## config.mk

```make
export PLATFORM = asap7
export DESIGN_NAME = vga_timing_gen_flat
export DESIGN_NICKNAME = d
export VERILOG_FILES = /design/src/rtl/vga_timing_gen_if.sv /design/src/rtl/vga_timing_gen.sv /design/src/flat_wrapper.sv
export SDC_FILE = /design/constraint.sdc
export NUM_CORES = 1
export LEC_CHECK = 0
export BUFFER_PORTS_ARGS = -buffer_cell BUFx4_ASAP7_75t_R
export CAP_MARGIN = 20
export CORE_ASPECT_RATIO = 0.75
export CORE_MARGIN = 2
export CORE_UTILIZATION = 57
export CORNER = TC
export CTS_CLUSTER_DIAMETER = 50
export DETAILED_ROUTE_END_ITERATION = 7
export PLACE_DENSITY = 0.82
export SKIP_CTS_REPAIR_TIMING = 1
export SLEW_MARGIN = 5
export SYNTH_ARGS = -nofsm -noshare
export SYNTH_HDL_FRONTEND = slang
export SYNTH_SLANG_ARGS = --single-unit
```

## constraint.sdc

```tcl
# times in ps, capacitances in fF
create_clock -name clk -period 410 [get_ports clk]
set_clock_uncertainty 5 [all_clocks]
set_input_delay 41 -clock clk [delete_from_list [all_inputs] [get_ports clk]]
set_output_delay 41 -clock clk [all_outputs]
set_load 0.5 [all_outputs]
```

## src/rtl/vga_timing_gen_if.sv

```systemverilog
// Raster timing bundle between the timing generator (master) and the
// text-mode character/font stage (slave).
interface vga_timing_gen_if;
  logic       pix_en;
  logic [9:0] posx;
  logic [8:0] posy;
  logic       hsync;
  logic       vsync;
  logic       active;
  logic       line_start;
  logic       frame_start;

  modport master (
    output pix_en, posx, posy, hsync, vsync, active, line_start, frame_start
  );

  modport slave (
    input  pix_en, posx, posy, hsync, vsync, active, line_start, frame_start
  );
endinterface

```

## src/rtl/vga_timing_gen.sv

```systemverilog
// VGA raster timing: pixel-enable divider, h/v counters, coordinates, and
// sync/active outputs delayed LAT pixels to match the font lookup latency.
module vga_timing_gen #(
  parameter int CLK_DIV  = 2,
  parameter int H_ACTIVE = 640,
  parameter int H_FP     = 16,
  parameter int H_SYNC   = 96,
  parameter int H_BP     = 48,
  parameter int V_ACTIVE = 480,
  parameter int V_FP     = 10,
  parameter int V_SYNC   = 2,
  parameter int V_BP     = 33,
  parameter int HS_POL   = 0,
  parameter int VS_POL   = 0,
  parameter int LAT      = 2
) (
  input  logic              clk,
  input  logic              rst,
  vga_timing_gen_if.master  vga
);

  localparam int H_TOT = H_ACTIVE + H_FP + H_SYNC + H_BP;
  localparam int V_TOT = V_ACTIVE + V_FP + V_SYNC + V_BP;

  if (H_TOT > 1024 || V_TOT > 1024) begin : g_bad_tot
    $error("vga_timing_gen: H_TOT/V_TOT must not exceed 1024");
  end
  if (CLK_DIV < 1 || CLK_DIV > 16) begin : g_bad_div
    $error("vga_timing_gen: CLK_DIV must be in 1..16");
  end
  if (LAT < 1 || LAT > 8) begin : g_bad_lat
    $error("vga_timing_gen: LAT must be in 1..8");
  end

  // 11-bit compare constants so window edges equal to 1024 stay representable
  localparam logic [10:0] HC_ACT  = 11'(H_ACTIVE);
  localparam logic [10:0] HC_SS   = 11'(H_ACTIVE + H_FP);
  localparam logic [10:0] HC_SE   = 11'(H_ACTIVE + H_FP + H_SYNC);
  localparam logic [10:0] VC_ACT  = 11'(V_ACTIVE);
  localparam logic [10:0] VC_SS   = 11'(V_ACTIVE + V_FP);
  localparam logic [10:0] VC_SE   = 11'(V_ACTIVE + V_FP + V_SYNC);
  localparam logic [9:0]  HC_LAST = 10'(H_TOT - 1);
  localparam logic [9:0]  VC_LAST = 10'(V_TOT - 1);
  localparam logic [3:0]  DIV_LAST = 4'(CLK_DIV - 1);
  localparam logic        HS_ON  = 1'(HS_POL);
  localparam logic        VS_ON  = 1'(VS_POL);

  logic [3:0]     div_q, div_d;
  logic [9:0]     hcnt_q, hcnt_d;
  logic [9:0]     vcnt_q, vcnt_d;
  logic [LAT-1:0] hs_q, hs_d;
  logic [LAT-1:0] vs_q, vs_d;
  logic [LAT-1:0] act_q, act_d;

  logic        pix_en;
  logic [10:0] hx, vx;
  logic        h_act, v_act;
  logic        hs_raw, vs_raw, act_raw;
  logic        h_wrap;

  always_comb begin
    hx      = {1'b0, hcnt_q};
    vx      = {1'b0, vcnt_q};
    h_act   = hx < HC_ACT;
    v_act   = vx < VC_ACT;
    hs_raw  = (hx >= HC_SS && hx < HC_SE) ? HS_ON : ~HS_ON;
    vs_raw  = (vx >= VC_SS && vx < VC_SE) ? VS_ON : ~VS_ON;
    act_raw = h_act && v_act;
    pix_en  = (div_q == DIV_LAST);
    h_wrap  = (hcnt_q == HC_LAST);

    div_d  = pix_en ? '0 : div_q + 4'd1;
    hcnt_d = hcnt_q;
    vcnt_d = vcnt_q;
    hs_d   = hs_q;
    vs_d   = vs_q;
    act_d  = act_q;

    if (pix_en) begin
      hcnt_d = h_wrap ? '0 : hcnt_q + 10'd1;
      if (h_wrap) begin
        vcnt_d = (vcnt_q == VC_LAST) ? '0 : vcnt_q + 10'd1;
      end
      // cast drops the oldest stage; also covers LAT=1
      hs_d  = LAT'({hs_q,  hs_raw});
      vs_d  = LAT'({vs_q,  vs_raw});
      act_d = LAT'({act_q, act_raw});
    end
  end

  always_ff @(posedge clk) begin
    if (rst) begin
      div_q  <= '0;
      hcnt_q <= '0;
      vcnt_q <= '0;
      hs_q   <= {LAT{~HS_ON}};
      vs_q   <= {LAT{~VS_ON}};
      act_q  <= '0;
    end else begin
      div_q  <= div_d;
      hcnt_q <= hcnt_d;
      vcnt_q <= vcnt_d;
      hs_q   <= hs_d;
      vs_q   <= vs_d;
      act_q  <= act_d;
    end
  end

  assign vga.pix_en      = pix_en;
  assign vga.posx        = h_act ? hcnt_q : '0;
  assign vga.posy        = v_act ? vcnt_q[8:0] : '0;
  assign vga.hsync       = hs_q[LAT-1];
  assign vga.vsync       = vs_q[LAT-1];
  assign vga.active      = act_q[LAT-1];
  assign vga.line_start  = pix_en && (hcnt_q == '0);
  assign vga.frame_start = pix_en && (hcnt_q == '0) && (vcnt_q == '0);

endmodule

```

## src/flat_wrapper.sv

```systemverilog
// flat-port wrapper written by rule: the top's interface ports become plain ports
module vga_timing_gen_flat 
#(
  parameter int CLK_DIV  = 2,
  parameter int H_ACTIVE = 640,
  parameter int H_FP     = 16,
  parameter int H_SYNC   = 96,
  parameter int H_BP     = 48,
  parameter int V_ACTIVE = 480,
  parameter int V_FP     = 10,
  parameter int V_SYNC   = 2,
  parameter int V_BP     = 33,
  parameter int HS_POL   = 0,
  parameter int VS_POL   = 0,
  parameter int LAT      = 2
)
  (clk, rst, vga_pix_en, vga_posx, vga_posy, vga_hsync, vga_vsync, vga_active, vga_line_start, vga_frame_start);
  vga_timing_gen_if vga_i ();
  input  logic clk;
  input  logic rst;
  output wire logic [$bits(vga_i.pix_en)-1:0] vga_pix_en;
  output wire logic [$bits(vga_i.posx)-1:0] vga_posx;
  output wire logic [$bits(vga_i.posy)-1:0] vga_posy;
  output wire logic [$bits(vga_i.hsync)-1:0] vga_hsync;
  output wire logic [$bits(vga_i.vsync)-1:0] vga_vsync;
  output wire logic [$bits(vga_i.active)-1:0] vga_active;
  output wire logic [$bits(vga_i.line_start)-1:0] vga_line_start;
  output wire logic [$bits(vga_i.frame_start)-1:0] vga_frame_start;
  assign vga_pix_en = vga_i.pix_en;
  assign vga_posx = vga_i.posx;
  assign vga_posy = vga_i.posy;
  assign vga_hsync = vga_i.hsync;
  assign vga_vsync = vga_i.vsync;
  assign vga_active = vga_i.active;
  assign vga_line_start = vga_i.line_start;
  assign vga_frame_start = vga_i.frame_start;
  vga_timing_gen #(.CLK_DIV(CLK_DIV), .H_ACTIVE(H_ACTIVE), .H_FP(H_FP), .H_SYNC(H_SYNC), .H_BP(H_BP), .V_ACTIVE(V_ACTIVE), .V_FP(V_FP), .V_SYNC(V_SYNC), .V_BP(V_BP), .HS_POL(HS_POL), .VS_POL(VS_POL), .LAT(LAT)) u_core (.clk(clk), .rst(rst), .vga(vga_i));
endmodule
```

* Yosys cells after proc, flatten, opt, wreduce, memory -nomap -nowiden *
Index checks and enable logic that the tools add are counted.

word-level totals
  register bits = 30
  bits in latches = 0
  RAM bits = 0
  memory bits (read-only) = 0
  input port bits = 2
  output and inout bits = 25
  word-level logic and storage cells = 33
  memories = 0

operators by class
  $add $sub $neg = 3
  multipliers = 0
  div/mod/pow operators = 0
  $lt $le $gt $ge = 6
  equality and inequality tests = 3
  shift operators = 0
  muxes and demuxes = 6
  bitwise operators = 0
  reduce and logical (&&, ||, !) cells = 9

operator list
  kind                   count
  $mux 10                3
  $add 10x1->10 const B  2
  $eq 10x10->1 const B   2
  $logic_not 10->1       2
  $lt 10x10->1 const B   2
  $lt 10x9->1 const B    2
  $ge 10x10->1 const B   1
  $ge 10x9->1 const B    1
  $mux 9                 1
  $logic_and 1x1->1      5
  $add 4x1->4 const B    1
  $eq 4x1->1 const B     1
  $mux 1                 2
  $reduce_and 2->1       1
  $reduce_or 2->1        1

* Longest topological paths before layout *
Gate-level depths: netlist (run 1).

  word-level depth = 3
  gate-level depth with buffers = 7

* Worst setup path before layout (run 1) *
No wires, ideal clock.

  path type = reg2reg
  start = register u_core.hcnt_q[0]
  end = register u_core.vcnt_q[0]
  library setup time = 20.6 ps
  arrival = 296.4 ps
  required time = 384.4 ps
  setup slack = 88.0 ps
  cell stages (with the launch flop) = 8
  path buffers = 2
  path through = DFFHQNx1 OR2x2 OR5x1 BUFx6f OR4x1 BUFx6f OR4x1 NAND2x1

on the way
  longest elaborated chain between the ends = 2

ends and longest elaborated chain
  what                        RTL line               text
  start, declared             vga_timing_gen.sv:49   logic [9:0] hcnt_q, hcnt_d;
  start signal, assigned      vga_timing_gen.sv:101  hcnt_q <= hcnt_d;
  $eq 10x10->1                vga_timing_gen.sv:70   h_wrap = (hcnt_q == HC_LAST);
  $reduce_and 2->1 (no line)  --
  end signal, assigned        vga_timing_gen.sv:102  vcnt_q <= vcnt_d;
  end, declared               vga_timing_gen.sv:50   logic [9:0] vcnt_q, vcnt_d;

No other way between the ends.
A chain may end at the register's enable or synchronous reset.

* Worst setup path after layout (run 1) *
  start = register u_core.div_q[1]
  end = output vga_frame_start

on the way
  longest elaborated chain between the ends = 3

ends and longest elaborated chain
  what                             RTL line               text
  start, declared                  vga_timing_gen.sv:48   logic [3:0] div_q, div_d;
  start signal, assigned           vga_timing_gen.sv:100  div_q <= div_d;
  $eq 4x1->1                       vga_timing_gen.sv:69   pix_en = (div_q == DIV_LAST);
  $logic_and 1x1->1 (2 in series)  vga_timing_gen.sv:116  assign vga.frame_start = pix_en && (hcnt_q == '0) && (vcnt_q == '0);
  end, declared                    flat_wrapper.sv:28     output wire logic [$bits(vga_i.frame_start)-1:0] vga_frame_start;

No other way between the ends.

==> flow_metrics.tcl, run 1 <==
set metrics [dict create \
    hold_class "primary input to register" \
    dieHeight_um 9.59 \
    tightest_slew_ps 127 \
    synth.avg_cell_area_um2 0.124 \
    final_area_um2 27.5 \
    clockBufferDepth 2 \
    drtAntennaViolNets 0 \
    grt_max_degree 19 \
    synth_top_area_share_pct 36.8 \
    rsz0062_at_grt "false" \
    die_w_um 11.5 \
    wl_per_cell_um 1.86 \
    yosys_warnings 1 \
    ios 27 \
    min_period_over_period_pct 93.7 \
    r2r_setup_slack_ps 76 \
    final_nets 215 \
    synth_top_area_cell "DFFHQNx1" \
    netlist_area_um2 23.8 \
    die_area_um2 110 \
    startpoint_type "register" \
    mostFrequentLayoutCells "DFFHQNx1 (30), BUFx4 (26), NOR2x1 (18)" \
    path_class "register to output port" \
    grt_pass1_vias 1582 \
    hold_depth 2 \
    max_freq_mhz 2600 \
    initial_core_util_pct 59.5 \
    layout.cells.most_common "DFFHQNx1" \
    cts_made_buffers 5 \
    wirelength_m2_um 187 \
    port_buffers 26 \
    wl_m4_um 47 \
    core_um2 39.9 \
    drive_above_1_share_pct 28.5 \
    min_from "rst" \
    setup_tns_ps 0 \
    avgViaCountPerCell 7.12 \
    peakVddDrop_v 0.00176 \
    r2r-start "u_core.hcnt_q[0]" \
    hpwl_um 356 \
    n_antenna_cell 0 \
    num_rows 20 \
    ys_types 26 \
    synth_area_leaders "DFFHQNx1 (37%), NOR2x1 (6.6%), AND3x1 (6.3%)" \
    routabilityCongestion 0.555 \
    grtUsageTotal_pct 5.40 \
    drc_errors 0 \
    cts_max_level 2 \
    drt_pass1_iterations 4 \
    status "finished clean" \
    vias 1809 \
    worstHoldEndpoint "u_core.hcnt_q[5]" \
    ctsRootBufferMaster "BUFx2" \
    ys_ff_latch 30 \
    grt_pass1_wl_um 764 \
    clk_latency_ps 52 \
    cp-end-kind "output port" \
    worstPathArrival_ps 338 \
    report.final.setup_viol 0 \
    syn-instance-count 191 \
    maxCapViolCount 0 \
    gr-total-overflow 0 \
    r2r_cells 5 \
    hold_violations 0 \
    cts.sinks 30 \
    cellLeakagePower_uw 0.0275 \
    syn_nets 193 \
    drt_iter0_markers 46 \
    wl_m3_um 224 \
    slew_violations 0 \
    slew_headroom_pct 60.3 \
    required_ps 364 \
    power_density_nw_per_um2 6320 \
    area_growth_pct 15.7 \
    clk_pin_slew_ps 29 \
    synth_seq_area_share_pct 36.8 \
    crit_fanout 9 \
    r2r-end "u_core.vcnt_q[8]" \
    dpl_cell_area_um2 26.7 \
    period_needed_ps 384 \
    cts_tree "built" \
    postRouteWirelength_um 473 \
]
-- through the flow --
step	worst slack, ps	hold WS [ps]	cells	total power [uW]	utilization (%)
after detailed placement	83.2	64.1	246	113	66.7
after CTS	27.8	11.1	254	174	68.8
after global placement	89.0	62.1	246	113	66.7
after global routing	18.6	11.0	254	178	68.8
final	26.0	11.5	254	174	68.8
after floorplan	88.0	45.0	191	107	-
-- worst max path at each step --
stage,start,to,cells past startpoint
after floorplan,u_core.hcnt_q[0],u_core.vcnt_q[0],7
after global placement,u_core.hcnt_q[0],u_core.vcnt_q[8],5
after detailed placement,u_core.hcnt_q[0],u_core.vcnt_q[8],5
after CTS,u_core.div_q[1],vga_frame_start,7
after global routing,u_core.div_q[1],vga_frame_start,7
final,u_core.div_q[1],vga_frame_start,7
-- critical path, stage by stage (launching register included) --
cell,delay (ps)
DFFHQNx1,72
NAND2x1,16
OR3x1,36
INVx2,25
AND5x1,45
AND4x2,37
AND4x1,30
BUFx4,24
-- report_power, final --
part	total, uW	leakage, uW	internal [uW]	switching (uW)
Sequential	91.5	0.00658	88.8	2.67
Clock	64.8	0.00103	33.7	31.2
Combinational	17.5	0.0199	9.81	7.70
-- sequential cells by signal, indices dropped and copies added, names as in the netlist --
signal,cells
u_core.act_q,2
u_core.div_q,4
u_core.hcnt_q,10
u_core.hs_q,2
u_core.vcnt_q,10
u_core.vs_q,2
-- cell type report --
type | instances | area (um2)
clock buffer | 7 | 0.773
clock inverter | 1 | 0.0729
fill | 216 | 12.5
inverter | 18 | 0.802
multi-input combinational | 130 | 13.1
sequential | 30 | 8.75
tap | 40 | 1.17
timing repair buffer | 28 | 2.83
-- cells in the mapped netlist, drive strengths merged --
cell and n:
OR3 13, OAI21 10, OR5 9, OA22 2
AOI21 2, NOR3 1, AND3 17, DFFHQN 30
XNOR2 6, NOR2 18, AND4 5, AND2 6
OA21 3, OR2 4, INV 18, AND5 3
OA211 2, BUF 13, AOI221 1, OR4 7
AO21 5, NAND2 16
-- metal layers --
metal	GRT usage [%]	share of wire, %	up-vias
M3	10.2	47	125
M5	1.67	3.0	0
M2	12.5	40	951
M4	1.93	9.9	26
M6	0	0	0
M7	0	0	-
M1	-	-	707
-- logic make-up (layout without fill, tap and decap cells) --
| family | count (synthesis) | count (layout) | share of synthesized area [%] |
|---|---|---|---|
| compound gates | 25 | 25 | 12.1 |
| xor+xnor | 6 | 6 | 4.05 |
| buf+inv | 31 | 54 | 8.04 |
| flops | 30 | 30 | 36.8 |
| simple gates | 99 | 99 | 39.0 |
Power figures use the tool's default switching activity.
==> run 2: changes to the inputs <==
--- a/config.mk
+++ b/config.mk
@@ -9,11 +9,11 @@
 export CAP_MARGIN = 20
 export CORE_ASPECT_RATIO = 0.75
 export CORE_MARGIN = 2
-export CORE_UTILIZATION = 57
+export CORE_UTILIZATION = 53
 export CORNER = TC
 export CTS_CLUSTER_DIAMETER = 50
 export DETAILED_ROUTE_END_ITERATION = 7
-export PLACE_DENSITY = 0.82
+export PLACE_DENSITY = 0.77
 export SKIP_CTS_REPAIR_TIMING = 1
 export SLEW_MARGIN = 5
 export SYNTH_ARGS = -nofsm -noshare
==> flow_metrics.tcl, run 2 (synthesis results as in run 1) <==
set metrics [dict create \
    core_um2 41.4 \
    drt_iter0_markers 61 \
    wl_m3_um 241 \
    grtUsageTotal_pct 5.10 \
    report.final.setup_viol 0 \
    maxCapViolCount 0 \
    drive_above_1_share_pct 28.5 \
    wl_per_cell_um 1.89 \
    power_frac_clock_pct 35.1 \
    area_growth_pct 15.3 \
    period_needed_ps 383 \
    drt_pass1_iterations 3 \
    cp-end-kind "output port" \
    swShare_pct 23.8 \
    slew_headroom_pct 60.6 \
    hold_violations 0 \
    setup_tns_ps 0 \
    hold_class "primary input to register" \
    routabilityCongestion 0.542 \
    netSwitchingPower_uw 39.9 \
    stdcell_count 254 \
    num_rows 20 \
    clockBufferDepth 2 \
    share_seq_of_total_power_pct 54.5 \
    cts_max_level 2 \
    hold_slack_ps 12.9 \
    rsz0062_at_grt "false" \
    worstPathArrival_ps 337 \
    ios 27 \
    mostFrequentLayoutCells "DFFHQNx1 (30), BUFx4 (26), NOR2x1 (18)" \
    dp_cells 246 \
    dieHeight_um 9.80 \
    ctsRootBufferMaster "BUFx2" \
    startpoint_type "register" \
    grt_pass1_wl_um 772 \
    final.fill_count 230 \
    crit_fanout 9 \
    timing.final.ws_setup_ps 27.1 \
    wl_m4_um 42 \
    cellLeakagePower_uw 0.0273 \
    cts_tree "built" \
    drc_errors 0 \
    cts_made_buffers 5 \
    p_int_uw 128 \
    status "finished clean" \
    final_nets 215 \
    tightest_slew_ps 126 \
    grt_max_degree 19 \
    die_area_um2 115 \
    max_freq_mhz 2610 \
    slew_violations 0 \
    power_density_nw_per_um2 6130 \
    required_ps 364 \
    min_period_over_period_pct 93.4 \
    grt_pass1_vias 1561 \
    n_antenna_cell 0 \
    gr-total-overflow 0 \
    cts.sinks 30 \
    avgViaCountPerCell 7.16 \
    r2r_setup_slack_ps 80 \
    combPwrFrac_pct 10.4 \
    drtAntennaViolNets 0 \
    clk_pin_slew_ps 29 \
    top_regs "u_core.hcnt_q: 10 flops, u_core.vcnt_q: 10 flops, u_core.div_q: 4 flops" \
    layout.cells.most_common "DFFHQNx1" \
    peakVddDrop_v 0.00191 \
    initial_core_util_pct 57.4 \
    wirelength_m2_um 184 \
    hpwl_um 354 \
    vias 1819 \
    clk_latency_ps 50 \
    postRouteWirelength_um 479 \
    die_w_um 11.7 \
    path_class "register to output port" \
    port_buffers 26 \
    pre_cts_ws_ps 86.0 \
]
[run 2: cell types whose count changed in the layout (fill, tap and decap cells not counted), sizes merged]
cell,delta
BUF,+1
INV,-1
[run 2: cell type report]
type	instances	area, um2	area share [%]
Clock buffer	8	0.758	2.77
Sequential cell	30	8.75	31.9
Timing Repair Buffer	28	2.83	10.3
Inverter	18	0.802	2.93
Multi-Input combinational cell	130	13.1	47.8
Tap cell	40	1.17	4.26
[run 2: metrics by stage]
step                utilization, %  total power (uW)  area [um2]
finish                        66.2               168        27.4
global route                  66.2               172        27.4
CTS                           66.2               168        27.4
detailed placement            64.4               113        26.7
global placement              64.4               113        26.7
floorplan                        -               107        23.8
[run 2: worst paths after layout]
kind                                  startpoint                to  cells past startpoint
worst max-delay path             u_core.div_q[1]   vga_frame_start                      7
worst min-delay path                         rst  u_core.vcnt_q[2]                      2
worst max register to register  u_core.hcnt_q[0]  u_core.vcnt_q[8]                      5
worst min register to register  u_core.vcnt_q[8]  u_core.vcnt_q[8]                      1
[run 2: critical path, cell delays in order (launching register included)]
cell and delay (ps):
DFFHQNx1 72, NAND2x1 16, OR3x1 37, INVx2 24
AND5x1 45, AND4x2 37, AND4x1 30, BUFx4 24
[run 2: power groups by stage]
stage / combinational (uW) / clock (uW) / sequential, uW
4_1_cts: 17.7 / 59.1 / 91.5
6_report: 17.5 / 59.0 / 91.5
3_3_place_gp: 17.5 / 0 / 95.1
2_1_floorplan: 12.3 / 0 / 94.9
5_1_grt: 18.4 / 62.0 / 91.6
3_5_place_dp: 17.7 / 0 / 95.2
[run 2: metal layers]
metal | global-route usage [%] | share of wire (%)
M2 | 11.6 | 38
M6 | 0 | 0
M7 | 0 | 0
M3 | 9.90 | 50
M4 | 1.82 | 8.8
M5 | 1.38 | 2.1
==> run 3: changes to the inputs <==
==> constraint.sdc (replaced) <==
# times in ps, capacitances in fF
create_clock -name clk -period 391 [get_ports clk]
set_clock_uncertainty 5 [all_clocks]
set_input_delay 39.1 -clock clk [delete_from_list [all_inputs] [get_ports clk]]
set_output_delay 39.1 -clock clk [all_outputs]
set_load 0.5 [all_outputs]
==> flow_metrics.tcl, run 3 (synthesis results as in run 1) <==
set metrics [dict create \
    multi_input_area_um2 13.1 \
    max_freq_mhz 2630 \
    required_ps 347 \
    grt_pass1_wl_um 761 \
    clockBufferDepth 2 \
    max_stage_delay_ps 71 \
    postRouteWirelength_um 473 \
    dr.max_layer_used "M5" \
    wl_per_cell_um 1.85 \
    final_nets 216 \
    grtUsageTotal_pct 5.03 \
    cellLeakagePower_uw 0.0272 \
    wirelength_m2_um 184 \
    ctsRootBufferMaster "BUFx2" \
    clk_latency_ps 50 \
    dieHeight_um 9.80 \
    r2r_setup_slack_ps 64 \
    seq_area_um2 8.75 \
    cts_max_level 2 \
    cts.sinks 30 \
    hold_class "primary input to register" \
    layout.cells.most_common "DFFHQNx1" \
    mostFrequentLayoutCells "DFFHQNx1 (30), BUFx4 (26), NOR2x1 (18)" \
    cts_made_buffers 5 \
    crit_buf_inv 2 \
    peakVddDrop_v 0.00173 \
    hold_slack_ps 9.85 \
    fin_util_pct 66.0 \
    tightest_slew_ps 131 \
    hold_violations 0 \
    area_growth_pct 15.0 \
    slew_headroom_pct 59.1 \
    drtAntennaViolNets 0 \
    die_w_um 11.7 \
    final_area_um2 27.3 \
    port_buffers 26 \
    grt_max_degree 19 \
    setup_tns_ps 0 \
    routabilityCongestion 0.547 \
    status "finished clean" \
    crit_fanout 9 \
    top_regs "u_core.hcnt_q: 10 flops, u_core.vcnt_q: 10 flops, u_core.div_q: 4 flops" \
    drc_errors 0 \
    wl_m3_um 228 \
    grt_pass1_vias 1623 \
    gr-total-overflow 0 \
    num_rows 20 \
    cp_top_family "simple AND/OR/NAND/NOR gates" \
    core_um2 41.4 \
    drt_iter0_markers 43 \
    hpwl_um 363 \
    initial_core_util_pct 57.4 \
    dpl_cell_area_um2 26.7 \
    avgViaCountPerCell 7.13 \
    ios 27 \
    maxCapViolCount 0 \
    path_class "register to output port" \
    startpoint_type "register" \
    power_density_nw_per_um2 6020 \
    n_antenna_cell 0 \
    drt_pass1_iterations 4 \
    cts_tree "built" \
    slowest_stage "DFFHQNx1" \
    wl_m4_um 49 \
    worstPathArrival_ps 336 \
    final.fill_count 229 \
    crit_chain "NAND2x1, OR3x1, INVx2, AND5x1, AND4x2, AND4x1, BUFx4" \
    clk_pin_slew_ps 30 \
    report.final.setup_viol 0 \
    cp-end-kind "output port" \
    die_area_um2 115 \
    drive_above_1_share_pct 28.8 \
    vias 1819 \
    rsz0062_at_grt "false" \
    slew_violations 0 \
    min_period_over_period_pct 97.3 \
    period_needed_ps 380 \
]
run 3: changes by cell type in the layout (fill, tap and decap cells not counted), sizes merged:
cell,delta
INV,+1
run 3: where the power goes:
part	leakage (uW)	switching (uW)	total, uW	internal [uW]
sequential	0.00658	2.75	95.9	93.2
clock	0.000554	31.2	50.2	19.0
combinational	0.0201	8.09	18.4	10.3
run 3: routing by layer:
| metal | vias up | track usage, % |
|---|---|---|
| M7 | - | 0 |
| M6 | 0 | 0 |
| M5 | 0 | 1.35 |
| M4 | 20 | 1.92 |
| M3 | 125 | 9.64 |
| M2 | 965 | 11.5 |
| M1 | 709 | - |
run 3: layout make-up:
class                   instances  share of cell area [%]
well taps                      40                    4.27
inverters                      18                    2.93
multi-input cells             130                    48.0
repair buffers                 29                    10.7
flip-flops and latches         30                    32.0
clock buffers                   7                    1.87
clock inverters                 1                   0.267
run 3: worst register-to-register path: cells and delay by family, from the launching register on:
kind / cells / stage delay, ps
flip-flops: 1 / 75
AND/OR/NAND/NOR: 4 / 218
AO/OA/AOI/OAI: 1 / 18
run 3: final timing paths:
check,from,to,cells after the start
hold reg to reg,u_core.vs_q[1],u_core.vs_q[1],2
hold / removal,rst,u_core.vcnt_q[2],2
setup / recovery,u_core.div_q[1],vga_frame_start,7
setup reg to reg,u_core.hcnt_q[0],u_core.vcnt_q[8],5
run 3: through the flow:
step,setup WS (ps),cells,total power (uW)
2_1_floorplan,69.0,191,112
3_3_place_gp,71.2,247,118
3_5_place_dp,67.5,247,118
4_1_cts,9.40,255,166
5_1_grt,1.84,255,169
6_report,10.6,255,165
